==> src/rtl/wb_unit_if.sv <==
// Bundles the result-input, load-data and register-file write signals of the
// writeback unit so they can be passed around as one port.
`timescale 1ns/1ps
interface wb_unit_if #(parameter int DATA_W = 32);
  // upstream result
  logic              in_valid;
  logic              in_ready;
  logic [5:0]        in_op;
  logic [4:0]        in_rt;
  logic [4:0]        in_rd;
  logic [DATA_W-1:0] in_alu;
  logic [DATA_W-1:0] in_npc;
  // load data
  logic              mem_req;
  logic              mem_rvalid;
  logic [DATA_W-1:0] mem_rdata;
  // register-file write port
  logic              reg_we;
  logic [4:0]        reg_waddr;
  logic [DATA_W-1:0] reg_wdata;

  // unit side
  modport slave (
    input  in_valid, in_op, in_rt, in_rd, in_alu, in_npc, mem_rvalid, mem_rdata,
    output in_ready, mem_req, reg_we, reg_waddr, reg_wdata
  );

  // driver side (pipeline / memory / register file)
  modport master (
    output in_valid, in_op, in_rt, in_rd, in_alu, in_npc, mem_rvalid, mem_rdata,
    input  in_ready, mem_req, reg_we, reg_waddr, reg_wdata
  );
endinterface

==> src/rtl/wb_unit.sv <==
// Writeback stage: accepts one result at a time, waits for load data when
// needed (with a timeout), and issues a single register-file write.
`timescale 1ns/1ps
module wb_unit #(
  parameter int DATA_W      = 32,
  parameter int MEM_TIMEOUT = 15
) (
  input  logic        CLK,
  input  logic        RST,
  wb_unit_if.slave    bus,
  output logic [15:0] wb_count,
  output logic        err,
  input  logic        err_clr
);

  localparam logic [1:0] IDLE     = 2'd0;
  localparam logic [1:0] WAIT_MEM = 2'd1;
  localparam logic [1:0] WRITE    = 2'd2;

  localparam logic [5:0] OP_R_FORM = 6'h00;
  localparam logic [5:0] OP_JAL    = 6'h03;
  localparam logic [5:0] OP_BEQ    = 6'h04;
  localparam logic [5:0] OP_LW     = 6'h23;
  localparam logic [5:0] OP_SW     = 6'h2B;

  // counter only needs to reach MEM_TIMEOUT-1
  localparam int CNT_W = (MEM_TIMEOUT < 2) ? 1 : $clog2(MEM_TIMEOUT);
  localparam logic [CNT_W-1:0] CNT_LAST = CNT_W'(MEM_TIMEOUT - 1);

  logic [1:0]        state_reg, state_next;
  logic [CNT_W-1:0]  cnt_reg, cnt_next;
  logic [4:0]        dest_reg, dest_next;
  logic              reg_we_reg;
  logic [4:0]        reg_waddr_reg;
  logic [DATA_W-1:0] reg_wdata_reg;
  logic [15:0]       wb_count_reg;
  logic              err_reg;

  logic [4:0]        sel_dest;
  logic              wr_go;
  logic [4:0]        wr_dest;
  logic [DATA_W-1:0] wr_data;
  logic              timeout;

  assign bus.in_ready  = (state_reg == IDLE);
  assign bus.mem_req   = (state_reg == WAIT_MEM);
  assign bus.reg_we    = reg_we_reg;
  assign bus.reg_waddr = reg_waddr_reg;
  assign bus.reg_wdata = reg_wdata_reg;
  assign wb_count      = wb_count_reg;
  assign err           = err_reg;

  // destination register chosen from the incoming opcode
  always_comb begin
    if (bus.in_op == OP_JAL)
      sel_dest = 5'd31;
    else if (bus.in_op == OP_R_FORM)
      sel_dest = bus.in_rd;
    else
      sel_dest = bus.in_rt;
  end

  // next-state logic; wr_go marks the edge that moves into WRITE
  always_comb begin
    state_next = state_reg;
    cnt_next   = cnt_reg;
    dest_next  = dest_reg;
    wr_go      = 1'b0;
    wr_dest    = dest_reg;
    wr_data    = bus.in_alu;
    timeout    = 1'b0;
    case (state_reg)
      IDLE: begin
        if (bus.in_valid) begin
          dest_next = sel_dest;
          if (bus.in_op == OP_LW) begin
            state_next = WAIT_MEM;
            cnt_next   = '0;
          end else if (bus.in_op != OP_SW && bus.in_op != OP_BEQ) begin
            state_next = WRITE;
            wr_go      = 1'b1;
            wr_dest    = sel_dest;
            wr_data    = (bus.in_op == OP_JAL) ? bus.in_npc : bus.in_alu;
          end
        end
      end
      WAIT_MEM: begin
        // data arriving in the last allowed cycle still wins over the abort
        if (bus.mem_rvalid) begin
          state_next = WRITE;
          wr_go      = 1'b1;
          wr_data    = bus.mem_rdata;
        end else if (cnt_reg == CNT_LAST) begin
          state_next = IDLE;
          timeout    = 1'b1;
        end else begin
          cnt_next = cnt_reg + 1'b1;
        end
      end
      WRITE:   state_next = IDLE;
      default: state_next = IDLE;
    endcase
  end

  // state, write port and status registers; outputs for the WRITE cycle are
  // loaded on the edge entering it so reg_we is glitch-free and one cycle long
  always_ff @(posedge CLK or posedge RST) begin
    if (RST) begin
      state_reg     <= IDLE;
      cnt_reg       <= '0;
      dest_reg      <= '0;
      reg_we_reg    <= 1'b0;
      reg_waddr_reg <= '0;
      reg_wdata_reg <= '0;
      wb_count_reg  <= '0;
      err_reg       <= 1'b0;
    end else begin
      state_reg  <= state_next;
      cnt_reg    <= cnt_next;
      dest_reg   <= dest_next;
      reg_we_reg <= wr_go && (wr_dest != 5'd0);
      if (wr_go && (wr_dest != 5'd0)) begin
        reg_waddr_reg <= wr_dest;
        reg_wdata_reg <= wr_data;
        wb_count_reg  <= wb_count_reg + 16'd1;
      end
      if (timeout)
        err_reg <= 1'b1;
      else if (err_clr)
        err_reg <= 1'b0;
    end
  end

endmodule
==> src/flat_wrapper.sv <==
// flat-port wrapper written by rule: the top's interface ports become plain ports
module wb_unit_flat 
#(
  parameter int DATA_W      = 32,
  parameter int MEM_TIMEOUT = 15
)
  (CLK, RST, wb_count, err, err_clr, bus_in_valid, bus_in_op, bus_in_rt, bus_in_rd, bus_in_alu, bus_in_npc, bus_mem_rvalid, bus_mem_rdata, bus_in_ready, bus_mem_req, bus_reg_we, bus_reg_waddr, bus_reg_wdata);
  wb_unit_if #(.DATA_W(DATA_W)) bus_i ();
  input  logic CLK;
  input  logic RST;
  output logic [15:0] wb_count;
  output logic err;
  input  logic err_clr;
  input wire logic [$bits(bus_i.in_valid)-1:0] bus_in_valid;
  input wire logic [$bits(bus_i.in_op)-1:0] bus_in_op;
  input wire logic [$bits(bus_i.in_rt)-1:0] bus_in_rt;
  input wire logic [$bits(bus_i.in_rd)-1:0] bus_in_rd;
  input wire logic [$bits(bus_i.in_alu)-1:0] bus_in_alu;
  input wire logic [$bits(bus_i.in_npc)-1:0] bus_in_npc;
  input wire logic [$bits(bus_i.mem_rvalid)-1:0] bus_mem_rvalid;
  input wire logic [$bits(bus_i.mem_rdata)-1:0] bus_mem_rdata;
  output wire logic [$bits(bus_i.in_ready)-1:0] bus_in_ready;
  output wire logic [$bits(bus_i.mem_req)-1:0] bus_mem_req;
  output wire logic [$bits(bus_i.reg_we)-1:0] bus_reg_we;
  output wire logic [$bits(bus_i.reg_waddr)-1:0] bus_reg_waddr;
  output wire logic [$bits(bus_i.reg_wdata)-1:0] bus_reg_wdata;
  assign bus_i.in_valid = bus_in_valid;
  assign bus_i.in_op = bus_in_op;
  assign bus_i.in_rt = bus_in_rt;
  assign bus_i.in_rd = bus_in_rd;
  assign bus_i.in_alu = bus_in_alu;
  assign bus_i.in_npc = bus_in_npc;
  assign bus_i.mem_rvalid = bus_mem_rvalid;
  assign bus_i.mem_rdata = bus_mem_rdata;
  assign bus_in_ready = bus_i.in_ready;
  assign bus_mem_req = bus_i.mem_req;
  assign bus_reg_we = bus_i.reg_we;
  assign bus_reg_waddr = bus_i.reg_waddr;
  assign bus_reg_wdata = bus_i.reg_wdata;
  wb_unit #(.DATA_W(DATA_W), .MEM_TIMEOUT(MEM_TIMEOUT)) u_core (.CLK(CLK), .RST(RST), .bus(bus_i), .wb_count(wb_count), .err(err), .err_clr(err_clr));
endmodule
==> config.mk <==
export PLATFORM = asap7
export DESIGN_NAME = wb_unit_flat
export DESIGN_NICKNAME = d
export VERILOG_FILES = /design/src/rtl/wb_unit_if.sv /design/src/rtl/wb_unit.sv /design/src/flat_wrapper.sv
export SDC_FILE = /design/constraint.sdc
export NUM_CORES = 1
export LEC_CHECK = 0
export ABC_CLOCK_PERIOD_IN_PS = 510
export BUFFER_PORTS_ARGS = -buffer_cell BUFx4_ASAP7_75t_R
export CAP_MARGIN = 25
export CELL_PAD_IN_SITES_DETAIL_PLACEMENT = 1
export CELL_PAD_IN_SITES_GLOBAL_PLACEMENT = 1
export CORE_MARGIN = 1.2
export CORE_UTILIZATION = 36
export CORNER = WC
export CTS_CLUSTER_DIAMETER = 25
export CTS_CLUSTER_SIZE = 10
export DETAILED_ROUTE_END_ITERATION = 8
export PLACE_DENSITY_LB_ADDON = 0.1
export SETUP_SLACK_MARGIN = 40.0
export SYNTH_ARGS = -nofsm -noshare
export SYNTH_HDL_FRONTEND = slang
export SYNTH_SLANG_ARGS = --single-unit
export TNS_END_PERCENT = 10
==> constraint.sdc <==
# times in ps, capacitances in fF
create_clock -name CLK -period 510 [get_ports CLK]
set_input_delay 25.5 -clock CLK [delete_from_list [all_inputs] [get_ports CLK]]
set_output_delay 25.5 -clock CLK [all_outputs]
set_load 0.5 [all_outputs]
==> asap7_excerpts/config.mk <==
# Some lines of asap7/config.mk
# The design's config.mk overrides what is set with ?=.
export DONT_USE_CELLS          = *x1p*_ASAP7* *xp*_ASAP7*
export DONT_USE_CELLS          += SDF* ICG*
export IO_PLACER_H             ?= M4
export IO_PLACER_V             ?= M5
export PLACE_DENSITY ?= 0.60
export MIN_ROUTING_LAYER       ?= M2
export MIN_CLK_ROUTING_LAYER   ?= M4
export MAX_ROUTING_LAYER       ?= M7
==> asap7_excerpts/tech.lef <==
# Some lines of asap7/lef/asap7_tech_1x_201209.lef
LAYER M1
  TYPE ROUTING ;
  DIRECTION VERTICAL ;
  PITCH 0.036 ;
  WIDTH 0.018 ;
END M1
LAYER M2
  TYPE ROUTING ;
  DIRECTION HORIZONTAL ;
  WIDTH 0.018 ;
  PITCH 0.045 0.036 ;
END M2
LAYER M3
  TYPE ROUTING ;
  DIRECTION VERTICAL ;
  PITCH 0.036 ;
  WIDTH 0.018 ;
END M3
LAYER M4
  TYPE ROUTING ;
  DIRECTION HORIZONTAL ;
  PITCH 0.048 ;
  WIDTH 0.024 ;
END M4
LAYER M5
  TYPE ROUTING ;
  DIRECTION VERTICAL ;
  PITCH 0.048 ;
  WIDTH 0.024 ;
END M5
LAYER M6
  TYPE ROUTING ;
  DIRECTION HORIZONTAL ;
  PITCH 0.064 ;
  WIDTH 0.032 ;
END M6
LAYER M7
  TYPE ROUTING ;
  DIRECTION VERTICAL ;
  PITCH 0.064 ;
  WIDTH 0.032 ;
  TYPE ROUTING ;
  DIRECTION VERTICAL ;
END M7
# Some lines of asap7/lef/asap7sc7p5t_28_R_1x_220121a.lef
SITE asap7sc7p5t
  CLASS CORE ;
  SIZE 0.054 BY 0.270 ;
END asap7sc7p5t
==> asap7_excerpts/setRC.tcl <==
# Some lines of asap7/setRC.tcl
# Resistance in kohm and capacitance in fF, per um of wire. Final timing uses extracted values instead.
set_layer_rc -layer M2 -resistance 4.62311E-02 -capacitance 1.84542E-01
set_layer_rc -layer M3 -resistance 3.63251E-02 -capacitance 1.53955E-01
set_layer_rc -layer M4 -resistance 2.03083E-02 -capacitance 1.89434E-01
set_layer_rc -layer M5 -resistance 1.93005E-02 -capacitance 1.71593E-01
set_layer_rc -layer M6 -resistance 1.18619E-02 -capacitance 1.76146E-01
set_layer_rc -layer M7 -resistance 1.25311E-02 -capacitance 1.47030E-01
set_wire_rc -signal -resistance 3.23151E-02 -capacitance 1.73323E-01
set_wire_rc -clock -resistance 5.13971E-02 -capacitance 1.44549E-01
==> asap7_excerpts/cells.lib <==
/* Parts of the Liberty data used for synthesis and timing (excerpt, values as in the source).
   Cells: for some kinds of gate, the type with the most total area after synthesis of the first
   run. It also covers part of the worst setup path after synthesis of the first run. Some of that
   path's arcs have their delay table, with only the index points near the path's slews and loads.
   Where several tables fit an arc's edges, the slowest sets its delay; tables that set no delay on
   this path are left out. Further tables are examples, with their first few index points only.
   Units and nominal conditions, the same in each file, are given once. Other cells, attributes and
   tables are omitted. */
/* asap7/lib/NLDM/asap7sc7p5t_AO_RVT_SS_nldm_211120.lib.gz */
library (asap7sc7p5t_AO_RVT_SS_nldm_211120) {
  delay_model : table_lookup;
  capacitive_load_unit (1,ff);
  leakage_power_unit : "1pW";
  time_unit : "1ps";
  voltage_unit : "1V";
  nom_temperature : 100;
  nom_voltage : 0.63;
  operating_conditions (PVT_0P63V_100C) {
    process : 1;
    temperature : 100;
    voltage : 0.63;
  }
  power_lut_template (power_template_7x7_x1) {
    variable_1 : input_transition_time;
    variable_2 : total_output_net_capacitance;
  }
  cell (AOI21x1_ASAP7_75t_R) {
    area : 0.11664;
    leakage_power () {
      value : 1808.77;
    }
    pin (Y) {
      direction : output;
      function : "(!A1 * !B) + (!A2 * !B)";
      internal_power () {
        related_pin : "B";
        when : "(!A1 * !A2)";
        rise_power (power_template_7x7_x1) {
          index_1 ("5, 10, 20");
          index_2 ("0.36, 0.72, 1.44");
          values ( \
            "0.200652, 0.203109, 0.205499", \
            "0.197194, 0.198497, 0.201879", \
            "0.193203, 0.194486, 0.19598" \
          );
        }
      }
    }
    pin (A1) {
      direction : input;
      capacitance : 1.02945;
    }
    pin (A2) {
      direction : input;
      capacitance : 0.885352;
    }
    pin (B) {
      direction : input;
      capacitance : 1.06635;
    }
  }
}
/* asap7/lib/NLDM/asap7sc7p5t_INVBUF_RVT_SS_nldm_220122.lib.gz */
library (asap7sc7p5t_INVBUF_RVT_SS_nldm_211120) {
  cell (INVx1_ASAP7_75t_R) {
    area : 0.04374;
    leakage_power () {
      value : 707.158;
    }
    pin (Y) {
      direction : output;
      function : "!A";
    }
    pin (A) {
      direction : input;
      capacitance : 0.578766;
    }
  }
}
/* asap7/lib/NLDM/asap7sc7p5t_SEQ_RVT_SS_nldm_220123.lib */
library (asap7sc7p5t_SEQ_RVT_SS_nldm_220123) {
  lu_table_template (delay_template_7x7) {
    variable_1 : input_net_transition;
    variable_2 : total_output_net_capacitance;
  }
  power_lut_template (passive_power_template_7x1) {
    variable_1 : input_transition_time;
  }
  cell (DFFASRHQNx1_ASAP7_75t_R) {
    area : 0.37908;
    leakage_power () {
      value : 4004.39;
    }
    pin (QN) {
      direction : output;
      function : "IQN";
      timing () {
        related_pin : "CLK";
        timing_sense : non_unate;
        timing_type : rising_edge;
        cell_fall (delay_template_7x7) {
          index_1 ("5, 10");
          index_2 ("1.44, 2.88, 5.76");
          values ( \
            "89.6984, 103.894, 124.444", \
            "91.5516, 105.75, 126.286" \
          );
        }
      }
    }
    pin (CLK) {
      direction : input;
      capacitance : 0.433982;
      internal_power () {
        when : "(!D * !RESETN * !SETN * !QN)";
        rise_power (passive_power_template_7x1) {
          index_1 ("5, 10");
          values ( \
            "0.212268, 0.210696" \
          );
        }
      }
    }
    pin (D) {
      direction : input;
      capacitance : 0.527811;
    }
    pin (RESETN) {
      direction : input;
      capacitance : 0.704025;
    }
    pin (SETN) {
      direction : input;
      capacitance : 1.02641;
    }
    ff (IQN,IQNN) {
      clear : "!SETN";
      clocked_on : "CLK";
      next_state : "!D";
      preset : "!RESETN";
    }
  }
}
/* asap7/lib/NLDM/asap7sc7p5t_SIMPLE_RVT_SS_nldm_211120.lib.gz */
library (asap7sc7p5t_SIMPLE_RVT_SS_nldm_211120) {
  lu_table_template (delay_template_7x7_x1) {
    variable_1 : input_net_transition;
    variable_2 : total_output_net_capacitance;
  }
  cell (AND3x1_ASAP7_75t_R) {
    area : 0.08748;
    leakage_power () {
      value : 1507.8;
    }
    pin (Y) {
      direction : output;
      function : "(A * B * C)";
    }
    pin (A) {
      direction : input;
      capacitance : 0.548668;
    }
    pin (B) {
      direction : input;
      capacitance : 0.511133;
    }
    pin (C) {
      direction : input;
      capacitance : 0.510343;
    }
  }
  cell (OR2x2_ASAP7_75t_R) {
    area : 0.08748;
    pin (Y) {
      direction : output;
      function : "(A) + (B)";
      timing () {
        related_pin : "B";
        timing_sense : positive_unate;
        timing_type : combinational;
        cell_fall (delay_template_7x7_x1) {
          index_1 ("10, 20, 40, 80");
          index_2 ("1.44, 2.88, 5.76");
          values ( \
            "35.9717, 41.1937, 49.8034", \
            "38.7949, 44.0292, 52.6406", \
            "45.0362, 50.2291, 58.7949", \
            "54.9314, 60.3567, 69.2034" \
          );
        }
      }
    }
    pin (A) {
      direction : input;
      capacitance : 0.473034;
    }
    pin (B) {
      direction : input;
      capacitance : 0.486821;
    }
  }
  cell (OR3x1_ASAP7_75t_R) {
    area : 0.08748;
    pin (Y) {
      direction : output;
      function : "(A) + (B) + (C)";
      timing () {
        related_pin : "C";
        timing_sense : positive_unate;
        timing_type : combinational;
        cell_fall (delay_template_7x7_x1) {
          index_1 ("10, 20, 40, 80");
          index_2 ("0.72, 1.44");
          values ( \
            "44.2832, 49.8127", \
            "46.2898, 51.8108", \
            "49.9615, 55.4759", \
            "55.8616, 61.5917" \
          );
        }
      }
    }
    pin (A) {
      direction : input;
      capacitance : 0.549179;
    }
    pin (B) {
      direction : input;
      capacitance : 0.510903;
    }
    pin (C) {
      direction : input;
      capacitance : 0.511424;
    }
  }
  cell (OR4x1_ASAP7_75t_R) {
    area : 0.10206;
    pin (Y) {
      direction : output;
      function : "(A) + (B) + (C) + (D)";
      timing () {
        related_pin : "D";
        timing_sense : positive_unate;
        timing_type : combinational;
        cell_fall (delay_template_7x7_x1) {
          index_1 ("5, 10, 20, 40, 80");
          index_2 ("0.72, 1.44, 2.88, 5.76");
          values ( \
            "56.8821, 63.1783, 73.3117, 90.016", \
            "57.9101, 64.2198, 74.318, 91.0416", \
            "59.705, 66.0229, 76.118, 92.8381", \
            "62.8918, 69.2171, 79.3043, 96.0238", \
            "68.3739, 74.7798, 84.9038, 101.72" \
          );
        }
      }
    }
    pin (A) {
      direction : input;
      capacitance : 0.553988;
    }
    pin (B) {
      direction : input;
      capacitance : 0.50988;
    }
    pin (C) {
      direction : input;
      capacitance : 0.505853;
    }
    pin (D) {
      direction : input;
      capacitance : 0.524946;
    }
  }
  cell (OR5x1_ASAP7_75t_R) {
    area : 0.11664;
    pin (Y) {
      direction : output;
      function : "(A) + (B) + (C) + (D) + (E)";
      timing () {
        related_pin : "A";
        timing_sense : positive_unate;
        timing_type : combinational;
        cell_fall (delay_template_7x7_x1) {
          index_1 ("40, 80");
          index_2 ("1.44, 2.88");
          values ( \
            "72.0665, 83.26", \
            "81.8318, 93.0257" \
          );
        }
      }
    }
    pin (A) {
      direction : input;
      capacitance : 0.483058;
    }
    pin (B) {
      direction : input;
      capacitance : 0.434739;
    }
    pin (C) {
      direction : input;
      capacitance : 0.433194;
    }
    pin (D) {
      direction : input;
      capacitance : 0.434474;
    }
    pin (E) {
      direction : input;
      capacitance : 0.47167;
    }
  }
  cell (XNOR2x1_ASAP7_75t_R) {
    area : 0.17496;
    leakage_power () {
      value : 3323.63;
    }
    pin (Y) {
      direction : output;
      function : "(A * B) + (!A * !B)";
      timing () {
        related_pin : "B";
        timing_sense : negative_unate;
        timing_type : combinational;
        when : "!A";
        cell_rise (delay_template_7x7_x1) {
          index_1 ("20, 40");
          index_2 ("0.72, 1.44");
          values ( \
            "18.6137, 23.3377", \
            "22.6811, 28.1263" \
          );
        }
      }
    }
    pin (A) {
      direction : input;
      capacitance : 1.3931;
    }
    pin (B) {
      direction : input;
      capacitance : 1.40192;
    }
  }
}
# Use of the excerpt's cells after synthesis of the first run
# synth_cell_usage
cell_type	count	area_um2
DFFASRHQNx1	66	25.019
AOI21x1	74	8.631
AND3x1	41	3.587
INVx1	68	2.974
XNOR2x1	13	2.274
OR3x1	12	1.050
OR4x1	8	0.816
OR5x1	5	0.583
OR2x2	3	0.262
types not in the excerpt (22)	117	14.201
all cells	407	59.399

# Slew, load and delay along the worst setup path after synthesis of the first run
# Ideal clock, no wire load.
# synth_launch
kind	register to register
launch_clk_at_ps	0.0
# synth_arcs
cell_type	pins	edges	in_slew_ps	fanout	load_cap_fF	cell_delay_ps	t_out_ps
DFFASRHQNx1	CLK -> QN	rise -> fall	0.0	7	4.58	114.2	114.2
OR5x1	A -> Y	fall -> fall	76.0	4	2.03	85.5	199.7
OR4x1	D -> Y	fall -> fall	40.9	4	2.03	73.5	273.2
OR4x1	D -> Y	fall -> fall	36.2	2	1.00	64.7	337.9
OR2x2	B -> Y	fall -> fall	25.8	3	1.56	41.0	378.9
OR4x1	D -> Y	fall -> fall	18.4	2	1.47	65.9	444.8
OR3x1	C -> Y	fall -> fall	30.5	1	1.40	53.5	498.3
XNOR2x1	B -> Y	fall -> rise	26.3	1	0.53	18.6	516.9
# synth_path_end
t_arrival_ps	516.9
t_required_ps	473.1
setup_slack_ps	-43.8

==> out/summary.md, run 1 <==
The die extent in y was 15.2 µm. The clock net in this run drives a total of 66 sinks. The number of cells in the finished layout apart from fillers was 788; the register-to-register path setup slack was -11 ps. The number of pins with negative max-slew slack in the final report was 0. The floorplan step defined a die boundary enclosing 232 µm².

The tools report the setup slack at placement as -28.3 ps. In the final layout, the multi-input gates occupy 28.3 µm². The final layout contains 806 nets.

Headroom to the max-slew limit came out at 18.3%. After synthesis, the largest area contributor takes up 42.1% of total cell area. The congestion estimate from routability-driven global placement came to 0.543.

The final reports fail on setup timing. DFFASRHQNx1_ASAP7_75t_R takes more of the synthesized area than any other cell. For the M4 wirelength from detailed routing, the log shows 168 µm.

In the final routing, the length of wire on M2 measures 592 µm. Cells with a size suffix above 1 make up 41.5% of the layout. Counting along the longest clock path gives a buffer depth of 2. For the maximum vdd ir drop, the log shows 1.31 mV. The DRC marker count from the first detailed-route iteration came out at 142. In this run the tool buffered the top-level ports with 173 buffer cells. The master cell of the clock root buffer was BUFx4_ASAP7_75t_R. From left edge to right edge, the die measures 15.2 µm.

For the required time reported for the critical path endpoint, the log shows 576 ps. For this design the top-level I/O count stands at 174. Counting instances, the worst hold path has a depth of 4. Max-cap violations in this run came to 0. The clock latency reported for the late side of the worst-skew pair came out at 91 ps. Setup repair after global routing could not meet its margin everywhere. In this run the worst path has a maximum fanout of 2.

In this run the critical register-to-register path is captured at u_core.wb_count[15]. After detailed routing, the average wire length per cell comes to 2.07 µm. TritonCTS built the clock tree.

The logs give -11.2 ps for the final worst slack and 55 for the maximum number of pins on one net before global-route repair. The post-placement cell count came out at 754. The launching point of the worst reg2reg path was u_core.wb_count[3]. The flow ran to the end, but the final reports show violations. The run gives 1 as the warning count from the yosys run. STA classifies the critical path startpoint as a register. Sorting the synthesized cells by area gives the leading types as DFFASRHQNx1_ASAP7_75t_R 42%, AOI21x1_ASAP7_75t_R 15%, AO32x1_ASAP7_75t_R 6.5%. In this run the cell area of the synthesized design comes to 59.4 µm². The flip-flop count of the largest register after layout was 32; the effective utilization at floorplan was 36.6%.

The layout filler cell count is 1177. Counting flops and latches in the post-synthesis netlist gives 66. The startpoint identified for the worst hold timing path is bus_in_alu[10].

Dividing total power by cell area gives a power density of 4130 nW/µm². The run gives 0.965 µW as the leakage power. For the routed wire length, the log shows 1.64 mm. Synthesis produced 407 cells. Across all layers, the routed design uses 5055 vias. The tightest min-delay check is of the primary input to register type.

The tools report the sum of M3 wire segment lengths after detailed routing as 773 µm. Setup violations remaining at the end of the flow were counted as 2. The final period utilization is 102%, and the number of different library cells in the post-synthesis netlist is 31.

The logs give 9 for the number of CTS-inserted buffers and 3 for the maximum level of the CTS H-tree. The area growth from synthesis to layout is 46.6%, and the HPWL reported at the end of detailed placement is 1.30 mm. Using the TritonRoute via totals, the vias-per-cell ratio works out to 6.41. Data arrives at the worst endpoint at 587 ps.

The routed design could run at a clock period as short as 521 ps. The worst clock skew was 6.84 ps. The total routing resource utilization after global routing was 8.62%; the total number of placement rows was 47.

The first global-routing pass estimated 2.54 mm of wire. After synthesis, the mean cell area works out to 0.146 µm². The count of inserted antenna diode cells is 0, and the count of endpoints failing hold in the final timing report is 0. The first detailed-routing pass took 4 iterations. Global routing finished with a remaining overflow of 0. The endpoint type of the worst setup path was a register. The critical path class is register to register.

After detailed routing, the number of remaining DRC violations is 0. The actual transition at the worst max-transition pin works out to 261 ps. The standard cell core area was 162 µm².

The via count of the first global-routing pass was 5010. The clock-pin slew on the worst setup and hold paths was 34 ps. Measured in cells, the most critical reg-to-reg path has a length of 7. The sequential cell area fraction in the yosys report is 42.1%, and the fmax is 1920 MHz. For hold timing, the worst endpoint is u_core.bus.reg_wdata[10].

Combined flip-flop and latch cell area: 25.0 µm². The tools report the antenna violation net count after detailed routing as 0.
==> cell usage in the layout, fill, tap and decap left out, types with 2 or more instances in the layout <==
master / n
INVx3_ASAP7_75t_R: 3
TIEHIx1_ASAP7_75t_R: 66
AO32x1_ASAP7_75t_R: 33
OR3x1_ASAP7_75t_R: 12
XNOR2x1_ASAP7_75t_R: 13
NOR2x1_ASAP7_75t_R: 5
BUFx3_ASAP7_75t_R: 9
BUFx4_ASAP7_75t_R: 182
OA31x2_ASAP7_75t_R: 5
AOI21x1_ASAP7_75t_R: 74
INVx1_ASAP7_75t_R: 67
AND2x2_ASAP7_75t_R: 2
NAND2x2_ASAP7_75t_R: 4
OR5x1_ASAP7_75t_R: 5
OR2x2_ASAP7_75t_R: 3
INVx2_ASAP7_75t_R: 3
BUFx2_ASAP7_75t_R: 44
AND3x1_ASAP7_75t_R: 41
DFFASRHQNx1_ASAP7_75t_R: 66
BUFx6f_ASAP7_75t_R: 8
AO22x2_ASAP7_75t_R: 5
OR4x1_ASAP7_75t_R: 8
OA211x2_ASAP7_75t_R: 5
NAND2x1_ASAP7_75t_R: 2
BUFx12f_ASAP7_75t_R: 3
XNOR2x2_ASAP7_75t_R: 4
AO21x1_ASAP7_75t_R: 5
AND5x2_ASAP7_75t_R: 2
OAI21x1_ASAP7_75t_R: 8
==> critical path, cell delays in order, from the launching register on <==
cell                     delay, ps
DFFASRHQNx1_ASAP7_75t_R         99
OR5x1_ASAP7_75t_R               86
OR4x1_ASAP7_75t_R               65
OR4x1_ASAP7_75t_R               65
OR2x2_ASAP7_75t_R               42
OR4x1_ASAP7_75t_R               66
OR3x1_ASAP7_75t_R               54
XNOR2x1_ASAP7_75t_R             19
==> timing repair <==
| action | CTS | global route |
|---|---|---|
| endpoints found under the hold margin | 6 | 3 |
| setup endpoints to repair | 54 | 56 |
| pin swaps | 27 | 9 |
| gates cloned | 3 | 0 |
| setup buffers | 5 | 6 |
| gates resized for setup | 4 | 6 |
| hold buffers | 3 | 1 |
==> cells by family (layout without fill, tap and decap cells) <==
group / count (synthesis) / after routing / synth area share [%]
AOI/OAI and AO/OA: 135 / 135 / 27.4
buffers and inverters: 101 / 321 / 10.9
and+or+nand+nor: 87 / 89 / 14.7
DFF: 66 / 66 / 42.1
xor gates and xnor gates: 17 / 17 / 4.91
other: 1 / 66 / 0.0736
==> metal layers <==
layer | GRT usage, % | up-vias | part of all wire [%]
M7 | 0 | - | 0
M6 | 0 | 0 | 0
M5 | 3.05 | 2 | 6.1
M4 | 3.49 | 104 | 10
M3 | 16.7 | 306 | 47
M2 | 19.0 | 2730 | 36
M1 | - | 1913 | -
==> cells in the mapped netlist (all sizes together) <==
library cell	number
AOI21	74
INV	71
DFFASRHQN	66
AND3	41
AO32	33
BUF	30
XNOR2	17
OR3	12
OAI21	8
OR4	8
NOR2	6
OR5	6
AO21	5
AO22	5
NAND2	5
OA211	5
OA31	5
AND2	3
OR2	3
AND5	2
NOR3	1
TIEHI	1
==> stage by stage <==
step           util (%)  instance area, µm²  hold slack, ps  TNS (ps)  power [µW]
3_3_place_gp       51.3                83.3            72.4      -738         277
6_report           53.6                87.1            5.38     -16.2         359
5_1_grt            53.6                87.1            1.40     -77.0         374
3_5_place_dp       51.3                83.3            74.3     -1025         280
2_1_floorplan         -                62.4            52.2     -74.8         212
4_1_cts            53.1                86.2            3.54     -20.0         360
==> worst max path at each step <==
stage | startpoint | end | slack (ps)
after floorplan | u_core.wb_count[0] | u_core.wb_count[15] | -44
after global placement | bus_in_op[0] | u_core.bus.reg_wdata[23] | -22
after detailed placement | bus_in_op[0] | u_core.bus.reg_wdata[17] | -28
after CTS | u_core.wb_count[3] | u_core.wb_count[15] | -11
after global routing | u_core.wb_count[3] | u_core.wb_count[15] | -25
final | u_core.wb_count[3] | u_core.wb_count[15] | -11
==> layout make-up <==
class / count / share of cell area [%]
tap: 94 / 3.15
clock buffer: 14 / 1.59
tie: 66 / 3.31
sequential: 66 / 28.7
multi-input combinational: 241 / 32.5
inverter: 71 / 3.65
timing repair buffer: 234 / 26.9
clock inverter: 2 / 0.167
==> power by group <==
part           internal (µW)  switching [µW]
sequential               130            14.8
combinational           81.6            54.7
clock                   37.1            40.6
Power figures use the tool's default switching activity.
==> run 2, diff against run 1 <==
--- a/config.mk
+++ b/config.mk
@@ -17,6 +17,7 @@
 export CTS_CLUSTER_SIZE = 10
 export DETAILED_ROUTE_END_ITERATION = 8
 export PLACE_DENSITY_LB_ADDON = 0.1
+export REMOVE_ABC_BUFFERS = 1
 export SETUP_SLACK_MARGIN = 40.0
 export SYNTH_ARGS = -nofsm -noshare
 export SYNTH_HDL_FRONTEND = slang
==> run 2 against run 1 <==
- the run still ends with setup timing unresolved
- non-clock buffer count is 6 lower
- first-iteration DRC count down 30%
- power rose by 4.0%
- worst hold slack improved by 2.2 ps
- critical endpoint is now u_core.bus.reg_wdata[5]
==> out/summary.md, run 2 (synthesis gave the netlist of run 1 again) <==
Headroom to the max-slew limit came out at 25.9%. The tools report the standard cell core area as 162 µm². From synthesis to final layout, the design area changed by 45.7%.

Commonest non-fill, non-tap cell in the layout: BUFx4_ASAP7_75t_R. Once detail routing completed, the nets flagged for antenna violations numbered 0. Power spread over the standard cell area amounts to 4320 nW/µm². The checks that failed: setup timing. The min-delay analysis places its worst path in the category primary input to register. The final worst slack came out at -8.86 ps. After clock tree synthesis, the clock-pin slew on the worst setup and hold paths is 33 ps. For the post-placement cell count, the log shows 757.

The count of input and output buffers is 173, and the flip-flop count of the largest register after layout is 32. The first global-routing pass estimated 2.56 mm of wire. Data arrives at the worst endpoint at 579 ps. The layout filler cell count is 1168, and the weighted congestion at the end of routability-driven global placement is 0.558.

The hold path startpoint is bus_in_alu[27]. The setup check on the worst reg-to-reg path leaves a slack of -9 ps. For the total of endpoints with negative setup slack in the final report, the log shows 36.

For hold timing, the worst endpoint is u_core.bus.reg_wdata[27]. For this run the aggregate overflow at the end of global routing stands at 0. The number of pins with negative max-slew slack in the final report was 0; the number of cells in the finished layout apart from fillers was 782.

TritonCTS built the clock tree. For this run, the detailed router's first-pass iteration total came to 4. The final-stage net count came out at 800. The via count of the first global-routing pass came out at 5017.

The tools report the TritonCTS sink count as 66. The die area is 232 µm², and the DRC marker count from the first detailed-route iteration is 99. Setup repair after global routing could not meet its margin everywhere. Along the worst hold path, the cell count comes to 4. The die is 15.2 µm wide. The worst path uses 102% of the clock period.

At the pin with the least slew margin, the transition time is 237 ps. After detailed routing, the average wire length per cell comes to 2.09 µm. The analysis attributes to cell leakage a power of 0.958 µW. The utilization of the core after routing is 53.3%. The run finished, with violations left. Along the worst path, the maximum fanout reaches 13. The count of pins on the block boundary is 174. Across the VDD grid, the largest voltage drop is 1.41 mV. The final layout contains routed wiring with a total length of 1.64 mm. In the layout the commonest cells are 182 x BUFx4_ASAP7_75t_R, 74 x AOI21x1_ASAP7_75t_R, 67 x INVx1_ASAP7_75t_R, 66 x DFFASRHQNx1_ASAP7_75t_R, 66 x TIEHIx1_ASAP7_75t_R. In the routed design, unresolved DRC markers number 0. The worst register-to-register path ends at u_core.bus.reg_wdata[5]. The H-tree was split into 3 levels.

Of the cells placed in the final design, the portion with a size suffix greater than 1 is 40.7%. The tools report the endpoint type of the worst setup path as a register. The worst register-to-register path has a depth of 9. The clock latency reported for the late side of the worst-skew pair is 91 ps. The post-detailed-route via-to-cell ratio is 6.45. The routed layout has 5043 vias.

Clock skew on the completed layout was measured at 6.14 ps. Time the worst path needs with I/O delays and setup: 519 ps. The effective utilization at floorplan came out at 36.6%. Worst setup path startpoint: u_core.state_reg[0]. Data on the critical path is required at its endpoint by 570 ps.

No sink is reached through more buffers than the 2 on the longest clock path. The logs give 8.80% for the total routing resource utilization after global routing and 1930 MHz for the fmax. The number of antenna diodes in the final layout is 0. The tool flagged a number of max-cap violations equal to 0. The count of endpoints failing hold in the final timing report was 0; the maximum number of pins on one net before global-route repair was 50. The die is 15.2 µm tall.

The run gives 9 as the number of CTS-inserted buffers. Launching point of the worst reg2reg path: u_core.state_reg[0]. The total number of placement rows was 47.

Critical path class: register to register. Detailed placement ended at an HPWL of 1.33 mm. The worst setup path is launched from a register.

CTS placed an instance of BUFx4_ASAP7_75t_R at the clock tree root.
-- run 2: timing repair --
item | in CTS | in global routing
endpoints found under the setup margin | 54 | 54
gates cloned | 3 | 0
endpoints found under the hold margin | 24 | 1
setup buffers | 0 | 0
pin swaps | 15 | 5
hold buffers | 5 | 1
resized for setup | 10 | 1
-- run 2: worst max-delay path, stage by stage, from the launching register on --
cell and delay [ps]:
DFFASRHQNx1_ASAP7_75t_R 101, AND2x4_ASAP7_75t_R 44, NAND2x2_ASAP7_75t_R 18, BUFx6f_ASAP7_75t_R 37
OA31x2_ASAP7_75t_R 51, AOI21x1_ASAP7_75t_R 19, OR5x2_ASAP7_75t_R 114, BUFx6f_ASAP7_75t_R 47
AND3x1_ASAP7_75t_R 32, AOI21x1_ASAP7_75t_R 19
-- run 2: layer usage --
metal | global-route usage, % | wire length, µm | part of all wire, %
M3 | 18.0 | 795 | 49
M6 | 0 | 0 | 0
M7 | 0 | 0 | 0
M5 | 3.37 | 102 | 6.2
M2 | 18.4 | 581 | 35
M4 | 3.22 | 157 | 9.6
-- run 2: stage by stage --
step                setup TNS, ps  hold slack (ps)  worst slack [ps]  instance area, µm²  total power [µW]
global route                 -904             1.33             -26.0                86.6               389
detailed placement          -1112             76.6             -37.6                83.5               280
global placement             -850             73.8             -32.3                83.5               278
finish                       -206             7.61             -8.86                86.6               374
CTS                          -210             3.22             -14.3                86.5               377
floorplan                  -10550             39.3              -258                58.9               206
-- run 2: how the worst max path moves through the flow --
stage	to	slack (ps)	depth (start not counted)
after global routing	u_core.bus.reg_wdata[5]	-26	10
after global placement	u_core.wb_count[15]	-32	10
final	u_core.bus.reg_wdata[5]	-9	9
after detailed placement	u_core.wb_count[15]	-38	10
after floorplan	u_core.wb_count[0]	-258	8
after CTS	u_core.wb_count[15]	-14	7
-- run 2: area by class of cell --
type	count	area, µm²	area share [%]
Tie cell	66	2.89	3.34
Sequential cell	66	25.0	28.9
Multi-Input combinational cell	241	28.2	32.6
Timing Repair Buffer	228	22.6	26.1
Tap cell	94	2.74	3.17
Clock buffer	14	1.78	2.05
Clock inverter	2	0.175	0.202
Inverter	71	3.18	3.67
-- run 2: power by group --
| group | switching (µW) | internal (µW) |
|---|---|---|
| clock network | 42.8 | 52.2 |
| registers | 14.4 | 129 |
| logic | 54.6 | 79.2 |
| total | 112 | 261 |
